### src/rtl/int_res_rd_streamer_pkg.sv
// Shared types for the intermediate-results read streamer: memory address/data
// types, read width/format selectors and the streamer state encoding.
package int_res_rd_streamer_pkg;

    localparam int INT_RES_ADDR_W = 8;
    localparam int COMP_FX_W      = 32;

    typedef logic [INT_RES_ADDR_W-1:0]  IntResAddr_t;
    typedef logic signed [COMP_FX_W-1:0] CompFx_t;

    typedef enum logic {
        SINGLE_WIDTH = 1'b0,
        DOUBLE_WIDTH = 1'b1
    } DataWidth_t;

    typedef enum logic [2:0] {
        INT_RES_SW_FX_1_X = 3'd0,
        INT_RES_SW_FX_2_X = 3'd1,
        INT_RES_SW_FX_5_X = 3'd2,
        INT_RES_SW_FX_6_X = 3'd3,
        INT_RES_DW_FX     = 3'd4
    } FxFormatIntRes_t;

    typedef enum logic [1:0] {
        IDLE  = 2'd0,
        RUN   = 2'd1,
        DRAIN = 2'd2
    } StreamerState_e;

    // Integer bits of a single-width word; the rest of the 16-bit word is fraction.
    function automatic int unsigned fx_int_bits(input FxFormatIntRes_t f);
        case (f)
            INT_RES_SW_FX_1_X: return 32'd1;
            INT_RES_SW_FX_2_X: return 32'd2;
            INT_RES_SW_FX_5_X: return 32'd5;
            INT_RES_SW_FX_6_X: return 32'd6;
            default:           return 32'd0;
        endcase
    endfunction

endpackage

### src/rtl/int_res_rd_streamer_if.sv
// Memory read port plus the valid/ready output stream of the read streamer.
interface int_res_rd_streamer_if;
    import int_res_rd_streamer_pkg::*;

    logic            mem_rd_en;
    IntResAddr_t     mem_rd_addr;
    DataWidth_t      mem_rd_data_width;
    FxFormatIntRes_t mem_rd_format;
    CompFx_t         mem_rd_data;

    logic            out_valid;
    logic            out_ready;
    CompFx_t         out_data;
    logic            out_last;

    modport master (
        output mem_rd_en, mem_rd_addr, mem_rd_data_width, mem_rd_format,
        input  mem_rd_data,
        output out_valid, out_data, out_last,
        input  out_ready
    );

    modport slave (
        input  mem_rd_en, mem_rd_addr, mem_rd_data_width, mem_rd_format,
        output mem_rd_data,
        input  out_valid, out_data, out_last,
        output out_ready
    );

endinterface

### src/rtl/int_res_rd_streamer_stream_fifo.sv
// Circular buffer with occupancy count and a one-bit "last" sideband per entry.
// Head outputs are forced to zero while the buffer is empty.
module int_res_rd_streamer_stream_fifo #(
    parameter int  DEPTH = 3,
    parameter int  W     = 32,
    localparam int CNT_W = $clog2(DEPTH + 1),
    localparam int PTR_W = (DEPTH > 1) ? $clog2(DEPTH) : 1
) (
    input  logic             clk,
    input  logic             rst_n,
    input  logic             push,
    input  logic [W-1:0]     push_data,
    input  logic             push_last,
    input  logic             pop,
    output logic [W-1:0]     head_data,
    output logic             head_last,
    output logic [CNT_W-1:0] cnt,
    output logic             valid
);

    logic [W-1:0]     data_r [DEPTH];
    logic [DEPTH-1:0] last_r;
    logic [PTR_W-1:0] wr_ptr_r;
    logic [PTR_W-1:0] rd_ptr_r;
    logic [CNT_W-1:0] cnt_r;
    logic             pop_s;

    function automatic logic [PTR_W-1:0] ptr_inc(input logic [PTR_W-1:0] p);
        if (p == PTR_W'(DEPTH - 1)) begin
            return '0;
        end else begin
            return p + PTR_W'(1);
        end
    endfunction

    assign pop_s = pop && (cnt_r != '0);
    assign cnt   = cnt_r;

    // Storage, pointers and occupancy; push and pop together leave the count unchanged.
    always_ff @(posedge clk or negedge rst_n) begin
        if (!rst_n) begin
            for (int i = 0; i < DEPTH; i++) begin
                data_r[i] <= '0;
            end
            last_r   <= '0;
            wr_ptr_r <= '0;
            rd_ptr_r <= '0;
            cnt_r    <= '0;
        end else begin
            if (push) begin
                data_r[wr_ptr_r] <= push_data;
                last_r[wr_ptr_r] <= push_last;
                wr_ptr_r         <= ptr_inc(wr_ptr_r);
            end
            if (pop_s) begin
                rd_ptr_r <= ptr_inc(rd_ptr_r);
            end
            case ({push, pop_s})
                2'b10:   cnt_r <= cnt_r + CNT_W'(1);
                2'b01:   cnt_r <= cnt_r - CNT_W'(1);
                default: cnt_r <= cnt_r;
            endcase
        end
    end

    // Head entry presentation.
    always_comb begin
        valid = (cnt_r != '0);
        if (valid) begin
            head_data = data_r[rd_ptr_r];
            head_last = last_r[rd_ptr_r];
        end else begin
            head_data = '0;
            head_last = 1'b0;
        end
    end

endmodule

### src/rtl/int_res_rd_streamer.sv
// Strided read sequencer for the intermediate-results memory: issues reads under
// a credit limit, absorbs the one-cycle read latency and streams CompFx_t elements.
module int_res_rd_streamer
    import int_res_rd_streamer_pkg::*;
#(
    parameter int BUF_DEPTH = 3,
    parameter int LEN_W     = 10
) (
    input  logic                 clk,
    input  logic                 rst_n,
    input  logic                 start,
    input  IntResAddr_t          base_addr,
    input  IntResAddr_t          stride,
    input  logic [LEN_W-1:0]     len,
    input  DataWidth_t           data_width,
    input  FxFormatIntRes_t      format,
    output logic                 busy,
    output logic                 done,
    int_res_rd_streamer_if.master bus
);

    localparam int CNT_W = $clog2(BUF_DEPTH + 1);

    StreamerState_e  state_r;
    IntResAddr_t     cur_addr_r;
    IntResAddr_t     stride_r;
    logic [LEN_W-1:0] len_r;
    logic [LEN_W-1:0] n_iss_r;
    DataWidth_t      dw_r;
    FxFormatIntRes_t fmt_r;
    logic            inflight_r;
    logic            inflight_last_r;
    logic            busy_r;
    logic            done_r;

    logic [CNT_W-1:0] fifo_cnt_s;
    logic [CNT_W:0]   credit_sum_s;
    logic             issue_s;
    logic             last_issue_s;
    logic             fifo_valid_s;
    logic [$bits(CompFx_t)-1:0] head_data_s;
    logic             head_last_s;
    logic             pop_s;

    assign busy = busy_r;
    assign done = done_r;

    // Credit check on registered occupancy and in-flight read only, so out_ready never reaches mem_rd_en.
    always_comb begin
        credit_sum_s = {1'b0, fifo_cnt_s} + {{CNT_W{1'b0}}, inflight_r};
        last_issue_s = ((n_iss_r + LEN_W'(1)) == len_r);
        if ((state_r == RUN) && (credit_sum_s < (CNT_W + 1)'(BUF_DEPTH))) begin
            issue_s = 1'b1;
        end else begin
            issue_s = 1'b0;
        end
    end

    // Memory read port: pure decode of registered state, job fields zeroed when idle.
    always_comb begin
        if (issue_s) begin
            bus.mem_rd_en         = 1'b1;
            bus.mem_rd_addr       = cur_addr_r;
            bus.mem_rd_data_width = dw_r;
            bus.mem_rd_format     = fmt_r;
        end else begin
            bus.mem_rd_en         = 1'b0;
            bus.mem_rd_addr       = '0;
            bus.mem_rd_data_width = DataWidth_t'(1'b0);
            bus.mem_rd_format     = FxFormatIntRes_t'(3'd0);
        end
    end

    // Job sequencing: latch on start, issue strided reads, wait for the buffer to drain.
    always_ff @(posedge clk or negedge rst_n) begin
        if (!rst_n) begin
            state_r         <= IDLE;
            cur_addr_r      <= '0;
            stride_r        <= '0;
            len_r           <= '0;
            n_iss_r         <= '0;
            dw_r            <= SINGLE_WIDTH;
            fmt_r           <= INT_RES_SW_FX_1_X;
            inflight_r      <= 1'b0;
            inflight_last_r <= 1'b0;
            busy_r          <= 1'b0;
            done_r          <= 1'b0;
        end else begin
            done_r          <= 1'b0;
            inflight_r      <= issue_s;
            inflight_last_r <= issue_s && last_issue_s;
            case (state_r)
                IDLE: begin
                    if (start) begin
                        cur_addr_r <= base_addr;
                        stride_r   <= stride;
                        len_r      <= len;
                        dw_r       <= data_width;
                        fmt_r      <= format;
                        n_iss_r    <= '0;
                        if (len != '0) begin
                            state_r <= RUN;
                            busy_r  <= 1'b1;
                        end else begin
                            done_r  <= 1'b1;
                        end
                    end
                end
                RUN: begin
                    if (issue_s) begin
                        cur_addr_r <= cur_addr_r + stride_r;
                        n_iss_r    <= n_iss_r + LEN_W'(1);
                        if (last_issue_s) begin
                            state_r <= DRAIN;
                        end
                    end
                end
                DRAIN: begin
                    // inflight_r covers the push still pending from the final read.
                    if ((fifo_cnt_s == '0) && !inflight_r) begin
                        done_r  <= 1'b1;
                        busy_r  <= 1'b0;
                        state_r <= IDLE;
                    end
                end
                default: begin
                    state_r <= IDLE;
                    busy_r  <= 1'b0;
                end
            endcase
        end
    end

    assign pop_s = fifo_valid_s && bus.out_ready;

    int_res_rd_streamer_stream_fifo #(
        .DEPTH (BUF_DEPTH),
        .W     ($bits(CompFx_t))
    ) u_fifo (
        .clk       (clk),
        .rst_n     (rst_n),
        .push      (inflight_r),
        .push_data (bus.mem_rd_data),
        .push_last (inflight_last_r),
        .pop       (pop_s),
        .head_data (head_data_s),
        .head_last (head_last_s),
        .cnt       (fifo_cnt_s),
        .valid     (fifo_valid_s)
    );

    assign bus.out_valid = fifo_valid_s;
    assign bus.out_data  = head_data_s;
    assign bus.out_last  = head_last_s;

endmodule

### src/flat_wrapper.sv
// flat-port wrapper written by rule: the top's interface ports become plain ports
module int_res_rd_streamer_flat import int_res_rd_streamer_pkg::*;
#(
    parameter int BUF_DEPTH = 3,
    parameter int LEN_W     = 10
)
  (clk, rst_n, start, base_addr, stride, len, data_width, format, busy, done, bus_mem_rd_en, bus_mem_rd_addr, bus_mem_rd_data_width, bus_mem_rd_format, bus_mem_rd_data, bus_out_valid, bus_out_data, bus_out_last, bus_out_ready);
  int_res_rd_streamer_if bus_i ();
  input  logic clk;
  input  logic rst_n;
  input  logic start;
  input  IntResAddr_t base_addr;
  input  IntResAddr_t stride;
  input  logic [LEN_W-1:0] len;
  input  DataWidth_t data_width;
  input  FxFormatIntRes_t format;
  output logic busy;
  output logic done;
  output wire logic [$bits(bus_i.mem_rd_en)-1:0] bus_mem_rd_en;
  output wire logic [$bits(bus_i.mem_rd_addr)-1:0] bus_mem_rd_addr;
  output wire logic [$bits(bus_i.mem_rd_data_width)-1:0] bus_mem_rd_data_width;
  output wire logic [$bits(bus_i.mem_rd_format)-1:0] bus_mem_rd_format;
  input wire logic [$bits(bus_i.mem_rd_data)-1:0] bus_mem_rd_data;
  output wire logic [$bits(bus_i.out_valid)-1:0] bus_out_valid;
  output wire logic [$bits(bus_i.out_data)-1:0] bus_out_data;
  output wire logic [$bits(bus_i.out_last)-1:0] bus_out_last;
  input wire logic [$bits(bus_i.out_ready)-1:0] bus_out_ready;
  assign bus_mem_rd_en = bus_i.mem_rd_en;
  assign bus_mem_rd_addr = bus_i.mem_rd_addr;
  assign bus_mem_rd_data_width = bus_i.mem_rd_data_width;
  assign bus_mem_rd_format = bus_i.mem_rd_format;
  assign bus_i.mem_rd_data = bus_mem_rd_data;
  assign bus_out_valid = bus_i.out_valid;
  assign bus_out_data = bus_i.out_data;
  assign bus_out_last = bus_i.out_last;
  assign bus_i.out_ready = bus_out_ready;
  int_res_rd_streamer #(.BUF_DEPTH(BUF_DEPTH), .LEN_W(LEN_W)) u_core (.clk(clk), .rst_n(rst_n), .start(start), .base_addr(base_addr), .stride(stride), .len(len), .data_width(data_width), .format(format), .busy(busy), .done(done), .bus(bus_i));
endmodule
### config.mk
export PLATFORM = ihp-sg13g2
export DESIGN_NAME = int_res_rd_streamer_flat
export DESIGN_NICKNAME = d
export VERILOG_FILES = /design/src/rtl/int_res_rd_streamer_pkg.sv /design/src/rtl/int_res_rd_streamer_if.sv /design/src/rtl/int_res_rd_streamer_stream_fifo.sv /design/src/rtl/int_res_rd_streamer.sv /design/src/flat_wrapper.sv
export SDC_FILE = /design/constraint.sdc
export NUM_CORES = 1
export LEC_CHECK = 0
export CAP_MARGIN = 30
export CORE_ASPECT_RATIO = 2
export CORE_MARGIN = 20
export CORE_UTILIZATION = 23
export CTS_BUF_LIST = sg13g2_buf_8 sg13g2_buf_16
export DETAILED_ROUTE_END_ITERATION = 10
export DONT_BUFFER_PORTS = 1
export PLACE_DENSITY = 0.42
export SYNTH_ARGS = -nofsm -noshare
export SYNTH_HDL_FRONTEND = slang
export SYNTH_HIERARCHICAL = 1
export SYNTH_SLANG_ARGS = --single-unit
### constraint.sdc
create_clock -name clk -period 2.62 [get_ports clk]
set_clock_uncertainty 0.15 [all_clocks]
set_input_delay 0.524 -clock clk [delete_from_list [all_inputs] [get_ports clk]]
set_output_delay 0.524 -clock clk [all_outputs]
set_load 0.1 [all_outputs]
== Word level (Yosys, flattened, before mapping) ==
Cells that the tools add are included.

* Input bits: 66
* Register bits after elaboration: 151
* Word-level logic and storage cells: 106

* Mux-type cells: 41
* Add/sub/neg operators: 7
* Reductions and logical operators: 18
* Bitwise logic cells: 3
* $lt $le $gt $ge: 7
* Equal/unequal tests: 12

{| class="wikitable"
|+ Operators with widths
! kind !! number
|-
| $mux W32 || 4
|-
| $bwmux W96 || 1
|-
| $bmux W32 S2 || 1
|-
| $demux W32 S2 || 1
|-
| $mux W8 || 3
|-
| $mux W10 || 2
|-
| $pmux W10 S2 || 1
|-
| $pmux W8 S2 || 1
|-
| $mux W2 || 7
|-
| $mux W1 || 12
|-
| $add A10 B1 Y10 const B || 1
|-
| $eq A10 B10 Y1 || 1
|-
| $reduce_bool A10 Y1 || 1
|-
| $add A8 B8 Y8 || 1
|-
| $eq A2 B2 Y1 const B || 4
|-
| $ne A2 B1 Y1 const B || 4
|-
| $logic_and A1 B1 Y1 || 7
|-
| $add A2 B1 Y2 const B || 3
|-
| $ge A3 B3 Y1 const B || 2
|-
| $lt A2 B3 Y1 const B || 2
|-
| $not A2 Y3 || 2
|-
| $pmux W2 S3 || 1
|-
| $reduce_bool A2 Y1 || 3
|-
| $reduce_and A5 Y1 || 1
|-
| other kinds (20) || 22
|}

== Logic depth before layout (Yosys ltp) ==
Gate-level depths: netlist of the first run.

* Depth in word-level cells: 6
* Depth in mapped cells: 10
* Gate-level depth less buffers: 8

== By module ==
The synthesis of the first run kept the hierarchy.

{| class="wikitable"
|+ By module, submodules not included
! module !! cells each !! area each (um^2) !! times used
|-
| int_res_rd_streamer_stream_fifo || 394 || 9297.0 || 1
|-
| int_res_rd_streamer || 296 || 4851.4 || 1
|}

== Worst setup path after synthesis of the first run ==
OpenSTA, ideal clock, no wires.

* Path kind: register -> output
* Start point: reg u_core.state_r[0]
* End point: out bus_mem_rd_addr[2]
* Slack: 0.287 ns
* Arrival time: 1.659 ns
* Cell stages (with the launch flop): 7
* Path buffers: 2
* Cells stage by stage: dfrbpq_1 nor2b_1 nand2_1 inv_1 buf_2 buf_1 and2_1

* Longest elaborated chain between the ends: 4

{| class="wikitable"
|+ Ends and longest elaborated chain
! item !! line !! text
|-
| from (decl) || int_res_rd_streamer.sv:24 || <nowiki>StreamerState_e state_r;</nowiki>
|-
| from (signal assigned) || int_res_rd_streamer.sv:77 || <nowiki>state_r <= IDLE;</nowiki>
|-
| from (signal assigned) || int_res_rd_streamer.sv:102 || <nowiki>state_r <= RUN;</nowiki>
|-
| from (signal assigned) || int_res_rd_streamer.sv:114 || <nowiki>state_r <= DRAIN;</nowiki>
|-
| $eq A2 B1 Y1 || int_res_rd_streamer.sv:52 || <nowiki>if ((state_r == RUN) && (credit_sum_s < (CNT_W + 1)'(BUF_DEPTH))) begin</nowiki>
|-
| $logic_and A1 B1 Y1 || int_res_rd_streamer.sv:52 ||
|-
| $mux W1 || int_res_rd_streamer.sv:52 ||
|-
| $mux W8 || int_res_rd_streamer.sv:61 || <nowiki>if (issue_s) begin</nowiki>
|-
| to (decl) || flat_wrapper.sv:20 || <nowiki>output wire logic [$bits(bus_i.mem_rd_addr)-1:0] bus_mem_rd_addr;</nowiki>
|}

No other way between the ends.

== Final worst setup path of the first run ==
* Start point: reg u_core.u_fifo.cnt_r[1] (netlist: u_core/u_fifo/cnt[1])
* End point: out bus_out_data[2]

* Longest elaborated chain between the ends: 2

{| class="wikitable"
|+ Ends and longest elaborated chain
! item !! line !! text
|-
| from (decl) || int_res_rd_streamer_stream_fifo.sv:25 || <nowiki>logic [CNT_W-1:0] cnt_r;</nowiki>
|-
| from (signal assigned) || int_res_rd_streamer_stream_fifo.sv:59 || <nowiki>2'b10: cnt_r <= cnt_r + CNT_W'(1);</nowiki>
|-
| from (signal assigned) || int_res_rd_streamer_stream_fifo.sv:60 || <nowiki>2'b01: cnt_r <= cnt_r - CNT_W'(1);</nowiki>
|-
| from (signal assigned) || int_res_rd_streamer_stream_fifo.sv:61 || <nowiki>default: cnt_r <= cnt_r;</nowiki>
|-
| $reduce_bool A2 Y1 || int_res_rd_streamer_stream_fifo.sv:68 || <nowiki>valid = (cnt_r != '0);</nowiki>
|-
| $mux W32 || int_res_rd_streamer_stream_fifo.sv:69 || <nowiki>if (valid) begin</nowiki>
|-
| to (decl) || flat_wrapper.sv:25 || <nowiki>output wire logic [$bits(bus_i.out_data)-1:0] bus_out_data;</nowiki>
|}

No other way between the ends.

==> results by group, run 1 <==
Placed design
  • DP Worst Slack: between 600 and 700 ps
  • Gpl congestion: ~0.5
  • Post-DP HPWL: 22,100 µm
  • Port Buffers: 0
  • Area after DPL: roughly 0.014 mm²
  • Post-Place Cells: around 750

Worst setup path
  • Worst Setup End Kind: primary output
  • CP max stage cell: nor2_1
  • Crit path max fanout: 8
  • Critical path's largest stage delay: between 300 and 400 ps
  • CP arrival: ~1600 ps
  • CP cell instances: nor2_1 -> buf_2 -> buf_2 -> a21oi_1 -> buf_2
  • Crit path launch type: flip-flop
  • Critical path's most frequent cell: buf_2
  • CP Data Required Time: about 2000 ps
  • WS Path Type: reg2out

Route
  • DR WL/cell: 37.6 µm
  • Drc violations: 0
  • DRT antenna net count: 0
  • Vias: ~5,300
  • Vias per cell: roughly 6.6
  • DR iter-0 viols: 269
  • Wl on Metal2: roughly 17,000 µm
  • Detailed Routing Iterations Pass 1: 4
  • Metal3 wire length: 13,300 µm
  • WL Metal4: 241 µm
  • Detailed Route WL: between 30,000 and 40,000 µm

CTS
  • H-Tree Level Count: 5
  • CTS max path bufs: 3
  • Postcts setup bufs: 0
  • TritonCTS clock tree: built
  • Clk sinks: 151
  • Reg clk slew, reported paths: 20 ps
  • Quantity of gates resized following cts: 0
  • Clock Tree Root: buf_16
  • Post-CTS Hold Buffers: 0
  • Cts bufs inserted: 49
  • Clock Latency Late Sink: ~300 ps

Floorplan
  • Tap Count: 0
  • Die width: ~220 µm
  • Die Height: between 300 and 400 µm
  • Starting Density: 23.2%
  • Std cell rows: 92
  • Total die area: 0.0842 mm²
  • Total core area: 0.0609 mm²
  • Ports: roughly 120

GRT
  • Grt ovf: 0
  • Initial antenna violation count: 0
  • Vias in the first global route: ~5,700
  • Largest net degree at the start of global routing: 152
  • First-pass GRT wire length: 44,800 µm
  • Total track usage: 4.90%

Finish
  • Ratio of cells with drive above 1 in the final layout: roughly an eighth
  • Non-filler cells, final: 810
  • Most frequent cells in the layout: 155 x mux2_1, 151 x dfrbpq_1, 65 x buf_1
  • # fillers: between 4,000 and 5,000
  • Final Instance Area: about 0.017 mm²
  • ANT cells: 0
  • Area Growth Syn to Fin: 18.1%
  • Most common cell after layout, fill and taps aside: mux2_1
  • Multi-input logic area: between 0.005 and 0.006 mm²
  • Fin nets: between 800 and 900
  • Reg area: 0.00740 mm²

Timing
  • Final Hold Violating Endpoints: 0
  • F_max: between 0.4 and 0.5 GHz
  • Max-slew violation count: 0
  • RSZ-0062 raised after global routing: no
  • Final Cycle Share: ~85%
  • Final TNS setup: 0 ps
  • Relative slew slack: between 70% and 80%
  • Final setup margin: 380 ps
  • Fin crit period: 2240 ps
  • Max-fanout violation count: 1
  • Setup Viol. Count Final: 0
  • Worst-margin pin slew: slightly below 600 ps

Status
  • Status: finished, violations left
  • Failing checks: max-fanout violations

Worst hold path
  • Hold crit path type: reg2reg

Synthesis
  • Synth warn: 5
  • Sequential cell area fraction in the yosys report: approximately 52%
  • Synth cell types: 35
  • Syn_area_per_cell: 20.5 µm²
  • Syn Inst Count: 690
  • Post-synth net total: around 760
  • Register bit total from synthesis: around 150
  • Mapped Area: 0.0141 mm²

Flow run
  • Max-cap violations: 0
-- flip-flops by register name, summed over array words and instances, names as in the netlist --
register and cells:
u_core/fmt_r 3, u_core/u_fifo/data_r 96, u_core/inflight_r 1, u_core/n_iss_r 10, u_core/len_r 10, u_core/cur_addr_r 8, u_core/u_fifo/rd_ptr_r 2, u_core/u_fifo/cnt 2
u_core/u_fifo/wr_ptr_r 2, u_core/u_fifo/last_r 3, u_core/done 1, u_core/stride_r 8, u_core/busy 1, u_core/dw_r 1, u_core/inflight_last_r 1, u_core/state_r 2
-- critical path: cells and delay by family, from the launching register on --
kind	cells	cell delay (ps)
buffers and inverters	3	610
AO/OA/AOI/OAI	1	60
flip-flops	1	230
AND/OR/NAND/NOR	1	370
-- final cells by class --
| cell class | instances | share of cell area, % |
|---|---|---|
| Inverter | 15 | 0.488 |
| Timing Repair Buffer | 111 | 5.84 |
| Sequential cell | 151 | 44.3 |
| Clock buffer | 49 | 13.3 |
| Multi-Input combinational cell | 475 | 35.8 |
| Clock inverter | 9 | 0.293 |
-- metal layers --
layer / vias to the layer above / track usage (%) / share of wire [%]
Metal5: - / 0 / 0
Metal2: 2499 / 12.6 / 56
Metal4: 0 / 0 / 0.79
Metal1: 2786 / - / -
Metal3: 50 / 7.48 / 43
-- cells by family (layout without fill, tap and decap cells) --
| logic type | after synthesis | in the layout | share of synthesized area (%) |
|---|---|---|---|
| muxes | 155 | 155 | 19.9 |
| AOI/OAI and AO/OA | 114 | 114 | 7.76 |
| and+or+nand+nor | 188 | 188 | 12.8 |
| DFF | 151 | 151 | 52.3 |
| buffers and inverters | 64 | 184 | 5.39 |
| xor gates and xnor gates | 18 | 18 | 1.85 |
-- cell usage after synthesis (all sizes together) --
library cell	count	area share, %
a21o	9	0.81
nand3b	36	3.2
and2	15	0.97
buf	49	4.8
nor2b	7	0.50
xor2	5	0.51
nor2	22	1.1
and3	3	0.27
nand2	28	1.4
a221oi	2	0.21
and4	2	0.22
or2	4	0.26
nor4	5	0.46
o21ai	46	2.9
a22oi	8	0.61
xnor2	13	1.3
inv	15	0.58
nand2b	37	2.4
nand4	5	0.38
mux2	155	20
nor3	12	0.77
a21oi	49	3.2
dfrbpq	151	52
or3	3	0.27
nand3	9	0.58
-- per-stage QoR --
step,util (%),hold WS (ps)
finish,27.4,161
global route,27.4,132
CTS,27.4,153
global placement,23.7,148
detailed placement,23.7,153
floorplan,-,131
-- final timing paths --
path	from	to	slack (ps)	cells past startpoint
worst max register to register	u_core/u_fifo/cnt[0]	u_core/cur_addr_r[0]	830	9
max in group asynchronous	rst_n	u_core/u_fifo/data_r[28]	1950	0
worst min register to register	u_core/u_fifo/wr_ptr_r[1]	u_core/u_fifo/wr_ptr_r[1]	160	2
worst max-delay path	u_core/u_fifo/cnt[1]	bus_out_data[2]	380	5
min in group asynchronous	rst_n	u_core/u_fifo/data_r[4]	200	0
worst min-delay path	u_core/u_fifo/wr_ptr_r[1]	u_core/u_fifo/wr_ptr_r[1]	160	2
Power of run 1 is left out: the tool's default activity adds up to more than one toggle a clock period on the data nets, which glitch-free logic cannot reach.
==> run 2: changes to the inputs <==
CORE_UTILIZATION = 30   (was 23)
PLACE_DENSITY = 0.5   (was 0.42)
==> run 2 against run 1 <==
Register-to-register slack got worse by 100 ps. Sequential share of layout area rose by 0.12 points. The run still ends with max-fanout violations unresolved. First-iteration DRC count fell by 11%. Via count rose by 0.86%. Non-clock buffer count fell by 4.
==> results by group, run 2 (same netlist as run 1, synthesis figures left out) <==
Status
  • Failing checks: max-fanout violations (unchanged)
  • Status: finished, violations left (unchanged)

Flow run
  • Max-cap violations: 0 (unchanged)

CTS
  • H-Tree Level Count: 5 (unchanged)
  • Post-CTS Hold Buffers: 0 (unchanged)
  • Postcts setup bufs: 0 (unchanged)
  • CTS max path bufs: 3 (unchanged)
  • Clk sinks: 151 (unchanged)
  • Clock Latency Late Sink: 300 ps (about the same)
  • TritonCTS clock tree: built (unchanged)
  • Reg clk slew, reported paths: 20 ps (about the same)
  • Quantity of gates resized following cts: 0 (unchanged)
  • Clock Tree Root: buf_16 (unchanged)
  • Cts bufs inserted: 49 (unchanged)

Floorplan
  • Starting Density: 30.6% (was 23.2%)
  • Total core area: 0.0463 mm² (was 0.0609 mm²)
  • Die Height: 347 µm (was 391 µm)
  • Tap Count: 0 (unchanged)
  • Die width: 194 µm (was 215 µm)
  • Std cell rows: 80 (was 92)
  • Total die area: 0.0672 mm² (was 0.0842 mm²)
  • Ports: 115 (unchanged)

Worst setup path
  • Worst path bufs/invs: 4 (was 3)
  • WS Path Type: reg2out (unchanged)
  • CP top delay family: buffers and inverters (unchanged)
  • Crit path max fanout: 8 (unchanged)
  • CP max stage cell: nor2_1 (unchanged)
  • Crit path launch type: flip-flop (unchanged)
  • Worst Setup End Kind: primary output (unchanged)
  • CP arrival: 1700 ps (was 1570 ps)
  • CP cell instances: nor2_1 -> buf_2 -> buf_1 -> buf_1 -> a21oi_1 -> buf_2 (was nor2_1 -> buf_2 -> buf_2 -> a21oi_1 -> buf_2)
  • Flop2flop setup slack: 730 ps (was 830 ps)
  • CP Data Required Time: 1950 ps (about the same)
  • Critical path's largest stage delay: 300 ps (was 370 ps)
  • Reg-to-Reg Start: u_core/u_fifo/cnt[0] (unchanged)
  • CP startpoint: u_core/u_fifo/cnt[1] (unchanged)

Timing
  • Final TNS setup: 0 ps (unchanged)
  • RSZ-0062 raised after global routing: no (unchanged)
  • Fin crit period: 2380 ps (was 2240 ps)
  • Max-slew violation count: 0 (unchanged)
  • Setup Viol. Count Final: 0 (unchanged)
  • F_max: 0.421 GHz (was 0.446 GHz)
  • Final Hold Violating Endpoints: 0 (unchanged)
  • Final Cycle Share: 90.7% (was 85.5%)
  • Max-fanout violation count: 1 (unchanged)
  • Worst-margin pin slew: 478 ps (was 579 ps)
  • Relative slew slack: 80.9% (was 76.9%)
  • Final Hold Slack: 161 ps (about the same)

Worst hold path
  • Hold crit path type: reg2reg (unchanged)
  • Hold path startpoint: u_core/fmt_r[0] (was u_core/u_fifo/wr_ptr_r[1])

Finish
  • ANT cells: 0 (unchanged)
  • Top flop regs: u_core/u_fifo/data_r (96), u_core/len_r (10), u_core/n_iss_r (10) (unchanged)
  • # fillers: 2,850 (was 4,043)
  • Ratio of cells with drive above 1 in the final layout: 10.2% (was 12.6%)
  • Top reg by flops: u_core/u_fifo/data_r (unchanged)
  • Most frequent cells in the layout: 155 x mux2_1, 151 x dfrbpq_1, 81 x buf_1 (was 155 x mux2_1, 151 x dfrbpq_1, 65 x buf_1)
  • Fin nets: 865 (was 869)
  • Most common cell after layout, fill and taps aside: mux2_1 (unchanged)
  • Max reg flops: 96 (unchanged)
  • Area Growth Syn to Fin: 17.8% (was 18.1%)

Route
  • DR iter-0 viols: 239 (was 269)
  • Drc violations: 0 (unchanged)
  • Detailed Routing Iterations Pass 1: 4 (unchanged)
  • Vias per cell: 6.68 (was 6.59)
  • DRT antenna net count: 0 (unchanged)
  • Vias: 5,381 (was 5,335)
  • DR WL/cell: 34.7 µm (was 37.6 µm)
  • Detailed Route WL: 27,900 µm (was 30,500 µm)

GRT
  • Largest net degree at the start of global routing: 152 (unchanged)
  • Vias in the first global route: 5,844 (was 5,681)
  • Initial antenna violation count: 0 (unchanged)
  • First-pass GRT wire length: 42,900 µm (was 44,800 µm)
  • Grt ovf: 0 (unchanged)
  • Total track usage: 5.69% (was 4.90%)

Placed design
  • Post-DP HPWL: 20,500 µm (was 22,100 µm)
  • Port Buffers: 0 (unchanged)
  • Gpl congestion: 0.506 (was 0.500)
-- run 2: changes by cell type in the layout (fill, tap and decap cells not counted) --
cell	delta
buf_8	+1
buf_2	-22
buf_4	+1
buf_1	+16
-- run 2: final cells by class --
class | instances | area [µm²] | share of cell area (%)
Clock buffer | 49 | 2220 | 13.3
Clock inverter | 9 | 49.0 | 0.294
Inverter | 15 | 81.6 | 0.490
Multi-Input combinational cell | 475 | 5990 | 35.9
Sequential cell | 151 | 7400 | 44.4
Timing Repair Buffer | 107 | 931 | 5.58
-- run 2: stage by stage --
stage / util, % / instances / area, µm² / setup WS (ps)
5_1_grt: 36.0 / 806 / 16700 / 54.9
3_5_place_dp: 31.1 / 748 / 14400 / 513
6_report: 36.0 / 806 / 16700 / 244
2_1_floorplan: - / 690 / 14100 / 287
3_3_place_gp: 31.1 / 748 / 14400 / 575
4_1_cts: 36.0 / 806 / 16700 / 183
-- run 2: final timing paths --
check,endpoint,cells past startpoint
setup reg to reg,u_core/n_iss_r[5],8
hold reg to reg,u_core/fmt_r[0],1
min in group asynchronous,u_core/u_fifo/data_r[86],0
setup / recovery,bus_out_data[8],6
hold / removal,u_core/fmt_r[0],1
max in group asynchronous,u_core/u_fifo/data_r[44],0
-- run 2: routing by layer --
metal   share of wire (%)  wire, µm  GRT usage, %  vias to the layer above
Metal1                  -         -             -                     2782
Metal4                1.0       293             0                        0
Metal3                 43     12100          8.76                       62
Metal5                  0         0             0                        -
Metal2                 56     15500          14.5                     2537
Power of run 2 is left out for the same reason.
==> run 3: changes to the inputs <==
clock period = 2.5 ns   (was 2.62 ns; I/O delays follow)
==> run 3 against run 2 <==
The run still ends with max-fanout violations unresolved. Flip-flop and latch count unchanged. Sequential share of layout area down 0.23 points. Design area up 0.51%. Global-route usage about the same. Non-clock buffer count up 9. Setup slack better by 13 ps. Hold slack better by 2.2 ps. Via count up 0.84%.
==> results by group, run 3 (same netlist as run 1, synthesis figures left out) <==
Route
  • Drc violations: 0 (unchanged)
  • Detailed Route WL: 28,000 µm (was 27,900 µm)
  • DR iter-0 viols: 276 (was 239)
  • Detailed Routing Iterations Pass 1: 4 (unchanged)
  • DRT antenna net count: 0 (unchanged)
  • Vias: 5,426 (was 5,381)
  • Vias per cell: 6.66 (was 6.68)
  • DR WL/cell: 34.4 µm (was 34.7 µm)

Floorplan
  • Ports: 115 (unchanged)
  • Total die area: 0.0672 mm² (unchanged)
  • Tap Count: 0 (unchanged)
  • Starting Density: 30.6% (unchanged)
  • Total core area: 0.0463 mm² (unchanged)
  • Die width: 194 µm (unchanged)
  • Die Height: 347 µm (unchanged)
  • Std cell rows: 80 (unchanged)

Finish
  • Non-filler cells, final: 815 (was 806)
  • Top reg by flops: u_core/u_fifo/data_r (unchanged)
  • Fin nets: 874 (was 865)
  • Ratio of cells with drive above 1 in the final layout: 11.8% (was 10.2%)
  • Reg area: 0.00740 mm² (unchanged)
  • Area Growth Syn to Fin: 18.4% (was 17.8%)
  • Most frequent cells in the layout: 155 x mux2_1, 151 x dfrbpq_1, 76 x buf_1 (was 155 x mux2_1, 151 x dfrbpq_1, 81 x buf_1)
  • # fillers: 2,860 (was 2,850)
  • Top flop regs: u_core/u_fifo/data_r (96), u_core/len_r (10), u_core/n_iss_r (10) (unchanged)
  • ANT cells: 0 (unchanged)
  • Most common cell after layout, fill and taps aside: mux2_1 (unchanged)
  • Multi-input logic area: 0.00599 mm² (unchanged)
  • Max reg flops: 96 (unchanged)

Timing
  • Final TNS setup: 0 ps (unchanged)
  • Final Hold Violating Endpoints: 0 (unchanged)
  • Max-fanout violation count: 1 (unchanged)
  • Worst-margin pin slew: 472 ps (was 478 ps)
  • Relative slew slack: 81.2% (was 80.9%)
  • Final Hold Slack: 163 ps (was 161 ps)
  • RSZ-0062 raised after global routing: no (unchanged)
  • F_max: about 0.45 GHz
  • Max-slew violation count: 0 (unchanged)
  • Setup Viol. Count Final: 0 (unchanged)
  • Final Cycle Share: 89.7%
  • Fin crit period: 2240 ps

GRT
  • Initial antenna violation count: 0 (unchanged)
  • Largest net degree at the start of global routing: 152 (unchanged)
  • First-pass GRT wire length: 42,500 µm (was 42,900 µm)
  • Total track usage: 5.64% (was 5.69%)
  • Vias in the first global route: 5,810 (was 5,844)
  • Grt ovf: 0 (unchanged)

Worst setup path
  • Critical path's largest stage delay: 230 ps (was 300 ps)
  • CP Data Required Time: 1850 ps (was 1950 ps)
  • Worst Setup End Kind: primary output (unchanged)
  • CP cell instances: buf_2 -> buf_1 -> buf_1 -> mux2_1 -> nand2b_1 -> a21oi_1 -> buf_2 (was nor2_1 -> buf_2 -> buf_1 -> buf_1 -> a21oi_1 -> buf_2)
  • CP arrival: 1590 ps (was 1700 ps)
  • WS Path Type: reg2out (unchanged)
  • CP max stage cell: dfrbpq_1 (was nor2_1)
  • Crit path launch type: flip-flop (unchanged)
  • Crit path max fanout: 8 (unchanged)

CTS
  • Clk sinks: 151 (unchanged)
  • H-Tree Level Count: 5 (unchanged)
  • CTS max path bufs: 3 (unchanged)
  • Quantity of gates resized following cts: 0 (unchanged)
  • Post-CTS Hold Buffers: 0 (unchanged)
  • Cts bufs inserted: 49 (unchanged)
  • Postcts setup bufs: 0 (unchanged)
  • Clock Tree Root: buf_16 (unchanged)
  • Reg clk slew, reported paths: 20 ps (about the same)
  • TritonCTS clock tree: built (unchanged)
  • Clock Latency Late Sink: 290 ps (was 300 ps)

Placed design
  • Post-DP HPWL: 20,600 µm (was 20,500 µm)
  • Port Buffers: 0 (unchanged)
  • Gpl congestion: 0.501 (was 0.506)
  • Post-Place Cells: 757 (was 748)

Status
  • Status: finished, violations left (unchanged)
  • Failing checks: max-fanout violations (unchanged)

Flow run
  • Max-cap violations: 0 (unchanged)

Worst hold path
  • Hold crit path type: reg2reg (unchanged)
-- run 3: cell types whose count changed in the layout (fill, tap and decap cells not counted), sizes merged --
cell / change
buf: +9
-- run 3: critical path: cells and delay by family, from the launching register on --
family	cells	cell delay, ps
AO/OA/AOI/OAI	1	80
buffers and inverters	4	780
flip-flops	1	230
multiplexers	1	140
AND/OR/NAND/NOR	1	60
-- run 3: final timing paths --
path,from,to,slack (ps),cells after the start
max,u_core/u_fifo/rd_ptr_r[0],bus_out_data[9],260,7
min,u_core/u_fifo/data_r[54],u_core/u_fifo/data_r[54],160,1
max reg2reg,u_core/n_iss_r[1],u_core/state_r[1],660,7
min reg2reg,u_core/u_fifo/data_r[54],u_core/u_fifo/data_r[54],160,1
max in group asynchronous,rst_n,u_core/u_fifo/data_r[34],1890,0
min in group asynchronous,rst_n,u_core/u_fifo/data_r[86],180,0
-- run 3: stage by stage --
step	area (µm²)	setup WS [ps]	utilization, %
floorplan	14100	191	-
global placement	14500	598	31.3
detailed placement	14500	550	31.3
CTS	16800	213	36.2
global route	16800	67.8	36.2
finish	16800	257	36.2
-- run 3: metal layers --
| metal | vias up | GRT usage (%) | wire length (µm) |
|---|---|---|---|
| Metal1 | 2799 | - | - |
| Metal2 | 2527 | 14.4 | 15300 |
| Metal3 | 100 | 8.58 | 12100 |
| Metal4 | 0 | 0.0580 | 578 |
| Metal5 | - | 0 | 0 |
-- run 3: final cells by class --
cell class | count | area share (%)
clock buffers | 49 | 13.3
multi-input cells | 475 | 35.7
repair buffers | 116 | 6.06
flip-flops and latches | 151 | 44.1
inverters | 15 | 0.487
clock inverters | 9 | 0.292
Power of run 3 is left out for the same reason.
